File: src/rtl/tilt_pkg.sv
// Shared types and width helpers for the tilt axis scheduler.
package tilt_pkg;

    typedef enum logic [2:0] {
        ST_IDLE,
        ST_SELECT,
        ST_START,
        ST_WAIT,
        ST_ADVANCE
    } tilt_sched_state_t;

    // Axis index width; a single-axis build still needs a 1-bit select.
    function automatic int axis_w(input int n);
        return (n > 1) ? $clog2(n) : 1;
    endfunction

    // Width of a counter that must be able to hold the value n.
    function automatic int cnt_w(input int n);
        return (n > 0) ? $clog2(n + 1) : 1;
    endfunction

endpackage

File: src/rtl/tilt_rr_picker.sv
// Round-robin search for the next enabled axis after the current one.
module tilt_rr_picker
    import tilt_pkg::*;
#(
    parameter int N_AXES = 3,
    parameter int AW     = axis_w(N_AXES)
) (
    input  logic [N_AXES-1:0] mask_i,
    input  logic [AW-1:0]     cur_axis_i,
    output logic [AW-1:0]     next_axis_o,
    output logic              found_o
);

    logic [AW-1:0] idx;

    // Candidates start one past the current axis, so the current axis is
    // considered last and only wins when it is the sole enabled one.
    always_comb begin
        next_axis_o = cur_axis_i;
        found_o     = 1'b0;
        idx         = '0;
        for (int k = 1; k <= N_AXES; k++) begin
            idx = AW'((int'(cur_axis_i) + k) % N_AXES);
            if (!found_o && mask_i[idx]) begin
                found_o     = 1'b1;
                next_axis_o = idx;
            end
        end
    end

endmodule

File: src/rtl/tilt_axis_scheduler.sv
// Shares one tilt_counter across N_AXES inputs: select, settle, start,
// wait for done or timeout, capture, then advance round-robin.
module tilt_axis_scheduler
    import tilt_pkg::*;
#(
    parameter int N_AXES         = 3,
    parameter int WIDTH          = 32,
    parameter int SETTLE_CYCLES  = 16,
    parameter int TIMEOUT_CYCLES = 1_000_000
) (
    input  logic                      clk,
    input  logic                      reset,
    input  logic                      enable,
    input  logic [N_AXES-1:0]         axis_mask,
    input  logic [N_AXES-1:0]         tilt_in,
    output logic                      cnt_tilt,
    output logic                      cnt_start,
    input  logic                      cnt_done,
    input  logic [WIDTH-1:0]          cnt_count,
    output logic [N_AXES*WIDTH-1:0]   result,
    output logic [N_AXES-1:0]         result_valid,
    input  logic [N_AXES-1:0]         result_ack,
    output logic [N_AXES-1:0]         timeout_err,
    output logic                      busy,
    output logic [axis_w(N_AXES)-1:0] cur_axis
);

    localparam int AW = axis_w(N_AXES);
    localparam int SW = cnt_w(SETTLE_CYCLES);
    localparam int TW = cnt_w(TIMEOUT_CYCLES);

    localparam logic [SW-1:0] SETTLE_LAST = SW'(SETTLE_CYCLES - 1);
    localparam logic [TW-1:0] TMO_LAST    = TW'(TIMEOUT_CYCLES - 1);
    localparam logic [AW-1:0] AXIS_LAST   = AW'(N_AXES - 1);

    tilt_sched_state_t         state_q, state_d;
    logic [AW-1:0]             cur_axis_q, cur_axis_d;
    logic [SW-1:0]             settle_q, settle_d;
    logic [TW-1:0]             tmo_q, tmo_d;
    logic [N_AXES*WIDTH-1:0]   result_q, result_d;
    logic [N_AXES-1:0]         valid_q, valid_d;
    logic [N_AXES-1:0]         terr_q, terr_d;
    logic                      start_q, start_d;
    logic                      busy_q, busy_d;

    logic [AW-1:0]             pick_next;
    logic                      pick_found;

    tilt_rr_picker #(
        .N_AXES (N_AXES),
        .AW     (AW)
    ) u_picker (
        .mask_i      (axis_mask),
        .cur_axis_i  (cur_axis_q),
        .next_axis_o (pick_next),
        .found_o     (pick_found)
    );

    always_comb begin
        state_d    = state_q;
        cur_axis_d = cur_axis_q;
        settle_d   = settle_q;
        tmo_d      = tmo_q;
        result_d   = result_q;
        valid_d    = valid_q & ~result_ack;
        terr_d     = terr_q;

        case (state_q)
            ST_IDLE, ST_ADVANCE: begin
                if (enable && pick_found) begin
                    state_d    = ST_SELECT;
                    cur_axis_d = pick_next;
                    settle_d   = '0;
                end else begin
                    state_d = ST_IDLE;
                end
            end
            ST_SELECT: begin
                if (settle_q == SETTLE_LAST) begin
                    state_d = ST_START;
                end else begin
                    settle_d = settle_q + SW'(1);
                end
            end
            ST_START: begin
                state_d = ST_WAIT;
                tmo_d   = '0;
            end
            ST_WAIT: begin
                // Done takes priority over the timeout, including on the last cycle.
                if (cnt_done) begin
                    for (int i = 0; i < N_AXES; i++) begin
                        if (AW'(i) == cur_axis_q) begin
                            result_d[i*WIDTH +: WIDTH] = cnt_count;
                            valid_d[i]                 = 1'b1;
                            terr_d[i]                  = 1'b0;
                        end
                    end
                    state_d = ST_ADVANCE;
                end else if (tmo_q == TMO_LAST) begin
                    for (int i = 0; i < N_AXES; i++) begin
                        if (AW'(i) == cur_axis_q) begin
                            terr_d[i] = 1'b1;
                        end
                    end
                    state_d = ST_ADVANCE;
                end else begin
                    tmo_d = tmo_q + TW'(1);
                end
            end
            default: state_d = ST_IDLE;
        endcase

        start_d = (state_d == ST_START);
        busy_d  = (state_d != ST_IDLE);
    end

    always_ff @(posedge clk) begin
        if (reset) begin
            state_q    <= ST_IDLE;
            cur_axis_q <= AXIS_LAST;
            settle_q   <= '0;
            tmo_q      <= '0;
            result_q   <= '0;
            valid_q    <= '0;
            terr_q     <= '0;
            start_q    <= 1'b0;
            busy_q     <= 1'b0;
        end else begin
            state_q    <= state_d;
            cur_axis_q <= cur_axis_d;
            settle_q   <= settle_d;
            tmo_q      <= tmo_d;
            result_q   <= result_d;
            valid_q    <= valid_d;
            terr_q     <= terr_d;
            start_q    <= start_d;
            busy_q     <= busy_d;
        end
    end

    assign cnt_tilt     = (state_q != ST_IDLE) && tilt_in[cur_axis_q];
    assign cnt_start    = start_q;
    assign busy         = busy_q;
    assign cur_axis     = cur_axis_q;
    assign result       = result_q;
    assign result_valid = valid_q;
    assign timeout_err  = terr_q;

endmodule

File: config.mk
export PLATFORM = asap7
export DESIGN_NAME = tilt_axis_scheduler
export DESIGN_NICKNAME = d
export VERILOG_FILES = /design/src/rtl/tilt_pkg.sv /design/src/rtl/tilt_rr_picker.sv /design/src/rtl/tilt_axis_scheduler.sv
export SDC_FILE = /design/constraint.sdc
export NUM_CORES = 1
export LEC_CHECK = 0
export BUFFER_PORTS_ARGS = -buffer_cell BUFx4_ASAP7_75t_R
export CAP_MARGIN = 20
export CORE_UTILIZATION = 30
export CORNER = WC
export DETAILED_ROUTE_END_ITERATION = 6
export GPL_TIMING_DRIVEN = 1
export HOLD_SLACK_MARGIN = 6.0
export PLACE_DENSITY_LB_ADDON = 0.05
export SETUP_SLACK_MARGIN = 10.0
export SLEW_MARGIN = 25
export SYNTH_ARGS = -nofsm -noshare
export SYNTH_HDL_FRONTEND = slang
export SYNTH_SLANG_ARGS = --single-unit
File: constraint.sdc
# times in ps, capacitances in fF
create_clock -name clk -period 460 [get_ports clk]
set_clock_uncertainty 10 [all_clocks]
set_input_delay 0 -clock clk [delete_from_list [all_inputs] [get_ports clk]]
set_output_delay 0 -clock clk [all_outputs]
set_load 3 [all_outputs]
# [Yosys cells after proc, flatten, opt, wreduce, memory -nomap -nowiden]
# Cells that the tools add are included.
[word_totals] output_inout_bits=107 regBits=134 wordCells=102
[op_classes] div_mod_pow=3 mux=38 n_eq_ne=13 bitwise_logic=2 magnitude_cmp=4 reduce_logical=24 n_addsub=5
[op_table] operator="32-bit by 3-bit remainder unit with 32-bit output (second input constant)" n=3
[op_table] operator="20-bit two-way mux" n=2
[op_table] operator="20-bit case mux with 2 select lines" n=1
[op_table] operator="3-bit AND reduction" n=9
[op_table] operator="3-bit two-way mux" n=7
[op_table] operator="20-bit by 1-bit adder with 20-bit output (second input constant)" n=1
[op_table] operator="20-bit equality test (second input constant)" n=1
[op_table] operator="1-bit two-way mux" n=17
[op_table] operator="2-bit by 3-bit less-than comparator with 1-bit output (second input constant)" n=4
[op_table] operator="3-bit case mux with 4 select lines" n=1
[op_table] operator="5-bit two-way mux" n=2
[op_table] operator="5-bit case mux with 2 select lines" n=1
[op_table] operator="3-bit by 2-bit equality test with 1-bit output (second input constant)" n=3
[op_table] operator="3-bit nonzero test" n=3
[op_table] operator="1-bit binary-select mux with 2-bit select" n=4
[op_table] operator="2-bit inequality test (second input constant)" n=4
[op_table] operator="2-bit by 2-bit adder with 3-bit output (second input constant)" n=2
[op_table] operator="2-bit two-way mux" n=3
[op_table] operator="2-bit nonzero test" n=3
[op_table] operator="5-bit by 1-bit adder with 5-bit output (second input constant)" n=1
[op_table] operator="5-bit by 4-bit equality test with 1-bit output (second input constant)" n=1
[op_table] operator="1-bit logical AND" n=4
[op_table] operator="2-bit by 1-bit adder with 3-bit output (second input constant)" n=1
[op_table] operator="3-bit AND" n=1
[op_table] operator="9 further kinds" n=10

# [Logic depth before layout (Yosys ltp)]
# Gate-level depths: netlist of run 1.
[depth] word_depth=15 mapped_depth=8 ltp_nobuf=5

# [By module]
# From an unflattened synthesis of run 1, not the netlist that was laid out.
[hier_totals] hier_cells=764 area_unflattened_um2=92.700
[modules_own_cells] mod="tilt_axis_scheduler" area_per_inst_um2=91.723 seq_area_each_um2=39.074 cells_each=753 n_inst=1
[modules_own_cells] mod="tilt_rr_picker" area_per_inst_um2=0.977 seq_area_each_um2=0.000 cells_each=11 n_inst=1

# [Worst setup path before layout of run 1]
# Ideal clock, no wire load.
[synth_path] kind="register to register" from="reg state_q[1]" to="reg result_q[16] (netlist: result[16])" required_ps=422.4 path_buffers=3 t_arrival_ps=431.2 setup_ps=27.6 stages_incl_launch_ff=9 slack_ps=-8.7 path_cell_list="DFFHQNx1 INVx3 NAND2x2 OR5x1 BUFx3 BUFx3 NAND2x1 OA211x2 BUFx2"
[synth_between] elab_chain_cells=2
[synth_rtl] element="start: declaration" line_no="tilt_axis_scheduler.sv:36" text="tilt_sched_state_t state_q, state_d;"
[synth_rtl] element="start signal: assignment" line_no="tilt_axis_scheduler.sv:130" text="state_q <= state_d;"
[synth_rtl] element="3-bit by 2-bit equality test with 1-bit output" line_no="tilt_axis_scheduler.sv:68" text="case (state_q)"
[synth_rtl] element="3-bit AND reduction (no source line)"
[synth_rtl] element="end signal: assignment" line_no="tilt_axis_scheduler.sv:134" text="result_q <= result_d;"
[synth_rtl] element="end: declaration" line_no="tilt_axis_scheduler.sv:40" text="logic [N_AXES*WIDTH-1:0] result_q, result_d;"
# No other way between the ends.
# A chain may end at the register's enable or synchronous reset.

# [Worst setup path in the final report of run 1]
[layout_path] from="reg tmo_q[4]" to="reg tmo_q[15]"
[layout_between] elab_chain_cells=4 word_cells_on_any_way=7 classes_between="add/sub: 1; eq/ne: 2; mux: 3; reduce/logical: 1"
[layout_rtl] element="start: declaration" line_no="tilt_axis_scheduler.sv:39" text="logic [TW-1:0] tmo_q, tmo_d;"
[layout_rtl] element="start signal: assignment" line_no="tilt_axis_scheduler.sv:133" text="tmo_q <= tmo_d;"
[layout_rtl] element="20-bit by 1-bit adder with 20-bit output" line_no="tilt_axis_scheduler.sv:108" text="tmo_d = tmo_q + TW'(1);"
[layout_rtl] element="20-bit two-way mux" line_no="tilt_axis_scheduler.sv:100" text="end else if (tmo_q == TMO_LAST) begin"
[layout_rtl] element="20-bit two-way mux" line_no="tilt_axis_scheduler.sv:91" text="if (cnt_done) begin"
[layout_rtl] element="20-bit case mux with 2 select lines" line_no="tilt_axis_scheduler.sv:68"
# Parallel ways exist; a longest one is shown, timed or not. The select of a mux whose other input is x is not followed.

==> summary.txt, run 1 <==
Pins Over Slew Limit: 0
# diodes: 0
# clock sinks: 134
Post-route DRC: 0
flops & latches, synth: 134
Die W: 19.5 um
total power: 0.000621 W
share of cells above drive strength 1: 55.9%
Overflow after GRT: 0
Vias/cell: 6.40
Setup TNS: 0 ps
Die Y: 19.5 um
Leakage Power: 2020 nW
syn_nets: 795
Cell Count, Final, Fillers Out: 1153
TritonCTS clock tree: built
worst path cell trace: OR3x1 > OR5x2 > OR3x1 > BUFx2 > AO31x2 > AOI21x1
Internal: 0.000478 W
IO Port Bufs: 151
placed cell count: 929
register share of total power: 44.2%
hpwl dp: 1580 um
P&R area growth vs syn: 34.6%
Pre-Repair DR Iteration Count: 4
first-pass GRT wire length: 3650 um
worst vdd ir: 1.66 mV
top-level I/O count: 152
Total Wirelength: 2320 um
critical path required time: 549 ps
Async SR Flop Fraction: 0%
die area: 382 sq um
DRT M2 WL: 983 um
synthesized area: 92.2 sq um
max cap viols: 0
M4 wire length: 146 um
via count: 7384
GPL Wtd Cong: 0.542
M3 wire len: 1090 um
Period minus WS final: 445 ps
Clk network pwr share: 47.0%
Min-Delay Path Class: in -> reg
Initial DRC Count: 141
most frequent cell after synthesis: BUFx2
sw frac: 22.7%
Final nets: 1058
fill count: 1542
Worst-Skew Late Latency: 125 ps
H-tree Lvls: 4
Avg Cell Area, Syn: 0.123 sq um
CP bufs+invs: 1
synth top area cells: DFFHQNx1, OA211x2, BUFx2, AO21x1, INVx1
NetSw: 0.000141 W
most frequent cell on the critical path: OR3x1
core area: 302 sq um
Num CTS Buffers: 17
Register Area: 39.1 sq um
RSZ-0062 raised after global routing: false
Tcrit/Tclk final: 96.6%
commonest cells in the netlist: BUFx2, DFFHQNx1, INVx1
CP Launch Type: flip-flop
Initial Util: 30.5%
status: completed
Gate Count Post-Synth: 750
largest net degree at the start of global routing: 48
wire per inst: 2.01 um
multi-input logic area: 36.9 sq um
relative slew slack: 64.9%
Worst EP arrival: 534 ps
Routed Antenna Nets: 0
Top Metal Used: M5
Slowest-stage cell, CP: OR5x2
endpoint class of the critical path: flip-flop
Final setup viols: 0
Distinct cells, synth: 39
cell taking the most area after synthesis: DFFHQNx1
CP Class: reg -> reg
ys flop type: DFFHQNx1
Power Density: 5000 nW/um^2
Tot GR Track Use: 7.46%
Worst-Margin Slew: 112 ps
Worst Path Max Fanout: 5
clk slew on worst S/H paths: 22 ps
Peak Freq: 2250 MHz
vias in the first global route: 7158
CP peak stage delay: 95 ps
Util after Layout: 41.1%
Yosys warnings: 1
Top Family by Delay on Critical Path: simple AND/OR/NAND/NOR gates
Gate power share: 8.9%
Longest Clk Path Bufs: 2
post-synth top area share: 42.4%
Root Driver: BUFx4
final hold vios: 0
Rows: 64
Seq/Total Area, Yosys: 42.4%
-- sequential cells by signal, indices dropped and copies added, names as in the netlist --
| register | count |
|---|---|
| state_q | 3 |
| tmo_q | 20 |
| timeout_err | 3 |
| cnt_start | 1 |
| settle_q | 5 |
| busy | 1 |
| cur_axis | 2 |
| result | 96 |
| result_valid | 3 |
-- cell type report --
class	instances	area share [%]
multi-input cells	346	29.7
inverters	124	4.44
repair buffers	390	27.0
well taps	128	3.01
flip-flops and latches	134	31.5
clock inverters	8	0.564
clock buffers	23	3.83
-- power groups by stage --
stage / combinational, W / sequential (W) / clock, W
after detailed placement: 0.0000367 / 0.000284 / 0
final: 0.0000551 / 0.000274 / 0.000292
after global routing: 0.0000583 / 0.000274 / 0.000305
after floorplan: 0.0000211 / 0.000284 / 0
after global placement: 0.0000367 / 0.000284 / 0
after CTS: 0.0000542 / 0.000274 / 0.000294
-- final timing paths --
| path | startpoint | end | slack (ps) | cells after the start |
|---|---|---|---|---|
| setup reg to reg | tmo_q[4] | tmo_q[15] | 15 | 6 |
| setup / recovery | tmo_q[4] | tmo_q[15] | 15 | 6 |
| hold / removal | cnt_count[17] | result[81] | 9 | 5 |
| hold reg to reg | timeout_err[0] | timeout_err[0] | 71 | 1 |
-- cell usage in the layout (no fill, tap or decap), types with 3 or more instances in the layout --
master,instances
BUFx3,7
AOI21x1,6
DFFHQNx1,134
OA21x2,12
INVx1,120
BUFx10,17
OR5x1,9
AO21x1,71
AND2x2,9
OR3x1,14
AOI221x1,4
BUFx5,3
NOR3x1,4
OR4x1,9
BUFx4f,3
AND3x1,13
BUFx6f,6
BUFx2,224
OR2x2,4
OA211x2,101
NOR2x1,10
BUFx4,151
OAI21x1,7
NAND2x1,47
AO31x2,6
INVx3,7
XOR2x2,4
-- worst register-to-register path: stages (launching register included) --
cell and delay, ps:
DFFHQNx1 87, OR3x1 61, OR5x2 95, OR3x1 64, BUFx2 50, AO31x2 36
AOI21x1 19
-- what timing repair did --
action                                  CTS  global route
endpoints found under the setup margin    1            15
gates resized for setup                   0             6
pin swaps                                 0             1
hold buffers                            185             5
setup buffers                             1             2
hold endpoints to repair                119             8
-- layer usage --
layer  vias to the layer above  GRT usage (%)
M1                        2942              -
M2                        3973           17.1
M3                         371           14.6
M4                          98           2.28
M5                           0           2.45
M6                           0              0
M7                           -              0
-- per-stage QoR --
stage	hold slack, ps	worst slack, ps	cell area, sq um
finish	8.78	15.5	124
global route	6.14	6.35	124
CTS	6.02	11.8	123
detailed placement	43.3	16.6	104
global placement	43.2	19.2	104
floorplan	10.7	6.80	92.3
-- cell families after synthesis --
logic type,synth area share (%)
buf+inv,17.8
simple gates,13.3
flops,42.4
xor+xnor,0.696
compound gates,25.9
(Power assumes the default switching activity.)
==> inputs of run 2 (changes only) <==
--- a/config.mk
+++ b/config.mk
@@ -5,6 +5,7 @@
 export SDC_FILE = /design/constraint.sdc
 export NUM_CORES = 1
 export LEC_CHECK = 0
+export ABC_AREA = 1
 export BUFFER_PORTS_ARGS = -buffer_cell BUFx4_ASAP7_75t_R
 export CAP_MARGIN = 20
 export CORE_UTILIZATION = 30
==> summary.txt, run 2 <==
status: completed (unchanged)
Longest Clk Path Bufs: 2 (unchanged)
Seq/Total Area, Yosys: 41.8% (was 42.4%)
Post-route DRC: 0 (unchanged)
IO Port Bufs: 151 (unchanged)
CP Class: reg -> reg (unchanged)
Worst EP arrival: 528 ps (was 534 ps)
Tcrit/Tclk final: 96.1% (was 96.6%)
commonest cells in the netlist: OA21x2, INVx1, DFFHQNx1 (was BUFx2, DFFHQNx1, INVx1)
most frequent cell after synthesis: OA21x2 (was BUFx2)
Worst Path Max Fanout: 16 (was 5)
core area: 309 sq um (was 302 sq um)
fill count: 1595 (was 1542)
Vias/cell: 6.15 (was 6.40)
worst vdd ir: 2.16 mV (was 1.66 mV)
Post-Place Setup Slack: 20.2 ps (was 16.6 ps)
post-synthesis simple-gate area fraction: 14.4% (was 13.3%)
Gate Count Post-Synth: 735 (was 750)
hpwl dp: 1680 um (was 1580 um)
Total Wirelength: 2430 um (was 2320 um)
Root Driver: BUFx4 (unchanged)
DRT M2 WL: 976 um (was 983 um)
P&R area growth vs syn: 43.4% (was 34.6%)
Adder-Cell Fraction of Synth Area: 0% (unchanged)
Power Density: 5110 nW/um^2 (was 5000 nW/um^2)
M4 wire length: 185 um (was 146 um)
Initial DRC Count: 107 (was 141)
Leakage Power: 2210 nW (was 2020 nW)
top-level I/O count: 152 (unchanged)
via count: 7562 (was 7384)
Routed Antenna Nets: 0 (unchanged)
synthesized area: 93.4 sq um (was 92.2 sq um)
cell taking the most area after synthesis: DFFHQNx1 (unchanged)
Final nets: 1131 (was 1058)
most frequent cells in the layout: OA21x2, BUFx2, BUFx4, INVx1, DFFHQNx1 (was BUFx2, BUFx4, DFFHQNx1, INVx1, OA211x2)
final hold vios: 0 (unchanged)
Overflow after GRT: 0 (unchanged)
fin worst setup slack: 17.8 ps (was 15.5 ps)
endpoint class of the critical path: flip-flop (unchanged)
Setup TNS: 0 ps (unchanged)
hold_sp: axis_mask[1] (was cnt_count[17])
clk slew on worst S/H paths: 25 ps (was 22 ps)
M3 wire len: 1190 um (was 1090 um)
largest net degree at the start of global routing: 47 (was 48)
share of cells above drive strength 1: 60.8% (was 55.9%)
Rows: 65 (was 64)
commonest non-fill, non-tap cell in the layout: OA21x2 (was BUFx2)
first-pass GRT wire length: 3830 um (was 3650 um)
Min-Delay Path Class: in -> reg (unchanged)
Async SR Flop Fraction: 0% (unchanged)
Die Y: 19.6 um (was 19.5 um)
die area: 386 sq um (was 382 sq um)
xor-xnor portion of the synthesized cell area: 1.37% (was 0.696%)
max cap viols: 0 (unchanged)
critical path required time: 545 ps (was 549 ps)
CP Launch Type: flip-flop (unchanged)
ys flop type: DFFHQNx1 (unchanged)
Peak Freq: 2260 MHz (was 2250 MHz)
RSZ-0062 raised after global routing: true (was false)
Period minus WS final: 442 ps (was 445 ps)
vias in the first global route: 7652 (was 7158)
Die W: 19.6 um (was 19.5 um)
relative slew slack: 48.6% (was 64.9%)
post-synthesis compound-gate area fraction: 31.4% (was 25.9%)
Largest register FFs: 96 (unchanged)
Worst-Margin Slew: 164 ps (was 112 ps)
# clock sinks: 134 (unchanged)
# diodes: 0 (unchanged)
Yosys warnings: 1 (unchanged)
Reg2Reg Launch Point: tmo_q[1] (was tmo_q[4])
Avg Cell Area, Syn: 0.127 sq um (was 0.123 sq um)
Worst-Skew Late Latency: 124 ps (was 125 ps)
largest family of logic cells by synthesized area: compound AO/OA/AOI/OAI gates (unchanged)
Tot GR Track Use: 7.81% (was 7.46%)
Initial Util: 30.2% (was 30.5%)
Critical Path Start: tmo_q[1] (was tmo_q[4])
H-tree Lvls: 4 (unchanged)
Final setup viols: 0 (unchanged)
Distinct cells, synth: 38 (was 39)
Pins Over Slew Limit: 0 (unchanged)
TritonCTS clock tree: built (unchanged)
syn_nets: 780 (was 795)
Register Area: 39.1 sq um (unchanged)
post-synth top area share: 41.8% (was 42.4%)
flops & latches, synth: 134 (unchanged)
synth top area cells: DFFHQNx1, OA21x2, INVx1, AOI21x1, OAI21x1 (was DFFHQNx1, OA211x2, BUFx2, AO21x1, INVx1)
GPL Wtd Cong: 0.538 (was 0.542)
multi-input logic area: 44.1 sq um (was 36.9 sq um)
Pre-Repair DR Iteration Count: 3 (was 4)
wire per inst: 1.98 um (was 2.01 um)
Util after Layout: 43.4% (was 41.1%)
Num CTS Buffers: 17 (unchanged)
run 2: cell types whose count changed after synthesis, sizes merged, moves of 9 or more:
cell	change
OA211	-100
OAI21	+21
NOR2	+25
AO21	-66
NAND3	+14
OR5	-11
OR3	-9
NAND2	-18
BUF	-104
OA21	+197
AOI21	+23
INV	+25
run 2: what timing repair did:
item / 4_1_cts / 5_1_grt
endpoints found under the setup margin: 1 / 24
hold buffers: 173 / 0
pin swaps: 0 / 4
setup buffers: 6 / 9
hold endpoints to repair: 126 / 0
resized for setup: 0 / 4
run 2: path summary, 6_finish.rpt:
check	cells after the start	end	slack (ps)
setup / recovery	8	tmo_q[17]	18
hold reg to reg	2	timeout_err[0]	90
setup reg to reg	8	tmo_q[17]	18
hold / removal	7	cur_axis[1]	12
run 2: layer usage:
layer  track usage [%]  vias up  share of wire, %
M6                   0        0                 0
M2                16.5     4034                40
M3                16.3      360                49
M4                3.03      101               7.6
M1                   -     3067                 -
M7                   0        -                 0
M5                2.00        0               3.3
run 2: cell type report:
| type | count | area share [%] |
|---|---|---|
| multi-input cells | 410 | 33.0 |
| repair buffers | 374 | 24.4 |
| flip-flops and latches | 134 | 29.2 |
| clock buffers | 23 | 4.20 |
| clock inverters | 9 | 1.38 |
| inverters | 149 | 5.09 |
| well taps | 130 | 2.83 |
run 2: power by group:
part / internal [W] / switching (W)
combinational: 0.0000327 / 0.0000287
sequential: 0.000273 / 0.00000112
clock: 0.000218 / 0.000128
run 2: critical path: stages (launching register included):
cell and delay [ps]:
DFFHQNx1 95, NOR2x2 43, AND3x4 52, NAND2x2 13, OAI21x1 41, AOI21x1 27, BUFx5 59, OR2x2 48
AOI21x1 17
run 2: cell families (layout without fill, tap and decap cells):
logic type / Yosys count / count (layout)
simple gates: 125 / 125
compound gates: 277 / 277
buf+inv: 191 / 555
xor+xnor: 8 / 8
flops: 134 / 134
run 2: through the flow:
step	instances	hold WS (ps)	cell area (sq um)	total power (W)
floorplan	735	7.14	93.4	0.000311
global placement	1009	41.0	113	0.000326
detailed placement	1009	41.4	113	0.000326
CTS	1220	10.2	133	0.000686
global route	1229	9.29	134	0.000701
finish	1229	11.5	134	0.000684
==> inputs of run 3 (changes only) <==
--- a/config.mk
+++ b/config.mk
@@ -8,6 +8,8 @@
 export ABC_AREA = 1
 export BUFFER_PORTS_ARGS = -buffer_cell BUFx4_ASAP7_75t_R
 export CAP_MARGIN = 20
+export CELL_PAD_IN_SITES_DETAIL_PLACEMENT = 0
+export CELL_PAD_IN_SITES_GLOBAL_PLACEMENT = 1
 export CORE_UTILIZATION = 30
 export CORNER = WC
 export DETAILED_ROUTE_END_ITERATION = 6
==> summary.txt, run 3 (synthesis gave the netlist of run 2 again) <==
status: completed (unchanged)
Period minus WS final: 438 ps (was 442 ps)
Post-route DRC: 0 (unchanged)
wire per inst: 1.98 um (about the same)
Pins Over Slew Limit: 0 (unchanged)
fill count: 1549 (was 1595)
IO Port Bufs: 151 (unchanged)
Root Driver: BUFx4 (unchanged)
via count: 7562 (unchanged)
Tot GR Track Use: 7.72% (was 7.81%)
Num CTS Buffers: 17 (unchanged)
Pre-Repair DR Iteration Count: 2 (was 3)
cells on worst reg2reg path: 8 (unchanged)
Longest Clk Path Bufs: 2 (unchanged)
# diodes: 0 (unchanged)
Leakage Power: 2150 nW (was 2210 nW)
Worst-Margin Slew: 148 ps (was 164 ps)
Vias/cell: 6.21 (was 6.15)
critical path required time: 553 ps (was 545 ps)
P&R area growth vs syn: 41.9% (was 43.4%)
Final setup viols: 0 (unchanged)
Reg2Reg Launch Point: cur_axis[1] (was tmo_q[1])
vias in the first global route: 7483 (was 7652)
Worst R2R Setup Slack: 22 ps (was 18 ps)
core area: 309 sq um (unchanged)
worst vdd ir: 1.62 mV (was 2.16 mV)
total power: 0.000630 W (was 0.000684 W)
Final nets: 1120 (was 1131)
Power Density: 4750 nW/um^2 (was 5110 nW/um^2)
RSZ-0062 raised after global routing: true (unchanged)
hpwl dp: 1670 um (was 1680 um)
TritonCTS clock tree: built (unchanged)
relative slew slack: 53.8% (was 48.6%)
Min-Delay Path Class: in -> reg (unchanged)
CP Launch Type: flip-flop (unchanged)
Overflow after GRT: 0 (unchanged)
Peak Freq: 2280 MHz (was 2260 MHz)
die area: 386 sq um (unchanged)
clk slew on worst S/H paths: 26 ps (was 25 ps)
Rows: 65 (unchanged)
Hold Crit Depth: 5 (was 7)
Total Wirelength: 2410 um (was 2430 um)
share of cells above drive strength 1: 60.4% (was 60.8%)
final hold vios: 0 (unchanged)
first-pass GRT wire length: 3760 um (was 3830 um)
Worst EP arrival: 531 ps (was 528 ps)
most frequent cells in the layout: OA21x2, BUFx2, BUFx4, INVx1, DFFHQNx1 (unchanged)
Die Y: 19.6 um (unchanged)
GPL Wtd Cong: 0.530 (was 0.538)
Initial Util: 30.2% (unchanged)
Die W: 19.6 um (unchanged)
CP Class: reg -> reg (unchanged)
Critical Path Start: cur_axis[1] (was tmo_q[1])
Worst-Skew Late Latency: 125 ps (was 124 ps)
# clock sinks: 134 (unchanged)
Setup TNS: 0 ps (unchanged)
Tcrit/Tclk final: 95.2% (was 96.1%)
Crit Reg-Reg Endpoint: result[50] (was tmo_q[17])
max cap viols: 0 (unchanged)
H-tree Lvls: 4 (unchanged)
Worst Path Max Fanout: 13 (was 16)
Routed Antenna Nets: 0 (unchanged)
endpoint class of the critical path: flip-flop (unchanged)
Largest register FFs: 96 (unchanged)
Worst Setup EP: result[50] (was tmo_q[17])
Initial DRC Count: 91 (was 107)
largest net degree at the start of global routing: 35 (was 47)
top-level I/O count: 152 (unchanged)
commonest non-fill, non-tap cell in the layout: OA21x2 (unchanged)
==> run 3: changes by cell type in the layout (fill, tap and decap cells not counted), sizes merged <==
cell,before,now
BUF,397,382
CKINVDC,4,8
==> run 3: final cells by class <==
cell class | instances | area, sq um | share of cell area (%)
multi-input combinational | 410 | 44.1 | 33.3
tap | 130 | 3.79 | 2.86
clock buffer | 19 | 3.88 | 2.93
clock inverter | 13 | 3.18 | 2.40
sequential | 134 | 39.1 | 29.5
inverter | 149 | 6.84 | 5.16
timing repair buffer | 363 | 31.6 | 23.9
==> run 3: per-layer routing <==
metal	vias up	wire length, um	part of all wire (%)	track usage, %
M7	-	0	0	0
M6	0	0	0	0
M5	0	80	3.3	2.20
M4	93	195	8.1	3.40
M3	311	1140	48	15.4
M2	4112	988	41	16.6
M1	3046	-	-	-
==> run 3: metrics by stage <==
| stage | hold slack, ps | cell area (sq um) | setup WS, ps | util [%] | std cells |
|---|---|---|---|---|---|
| floorplan | 7.14 | 93.4 | 49.4 | - | 735 |
| global placement | 46.6 | 112 | 21.0 | 36.2 | 1004 |
| detailed placement | 46.8 | 112 | 15.6 | 36.2 | 1004 |
| CTS | 7.59 | 131 | 12.9 | 42.4 | 1201 |
| global route | 9.02 | 132 | 3.10 | 42.9 | 1218 |
| finish | 8.80 | 132 | 22.1 | 42.9 | 1218 |
==> run 3: repair_timing <==
item,4_1_cts,5_1_grt
endpoints found under the setup margin,2,38
hold buffers,159,1
setup buffers,6,16
pin swaps,0,5
gates resized for setup,1,10
hold endpoints to repair,130,1
==> run 3: worst max-delay path, cell delays in order (launching register included) <==
cell and delay, ps:
DFFHQNx1 101, BUFx3 46, INVx4 15, NOR2x2 32, AND3x4 70, INVx2 19
BUFx2 49, OA21x2 42, BUFx2 25
==> run 3: report_power, final <==
part	internal [W]	switching, W
sequential	0.000273	0.000000994
clock	0.000156	0.000136
combinational	0.0000327	0.0000283
==> run 3: worst min-delay path by stage <==
stage,from,end,slack (ps)
2_1_floorplan,cnt_count[0],result[0],7
3_3_place_gp,reset,tmo_q[5],47
3_5_place_dp,cnt_count[27],result[91],47
4_1_cts,axis_mask[1],cur_axis[1],8
5_1_grt,reset,tmo_q[12],9
6_report,reset,tmo_q[12],9
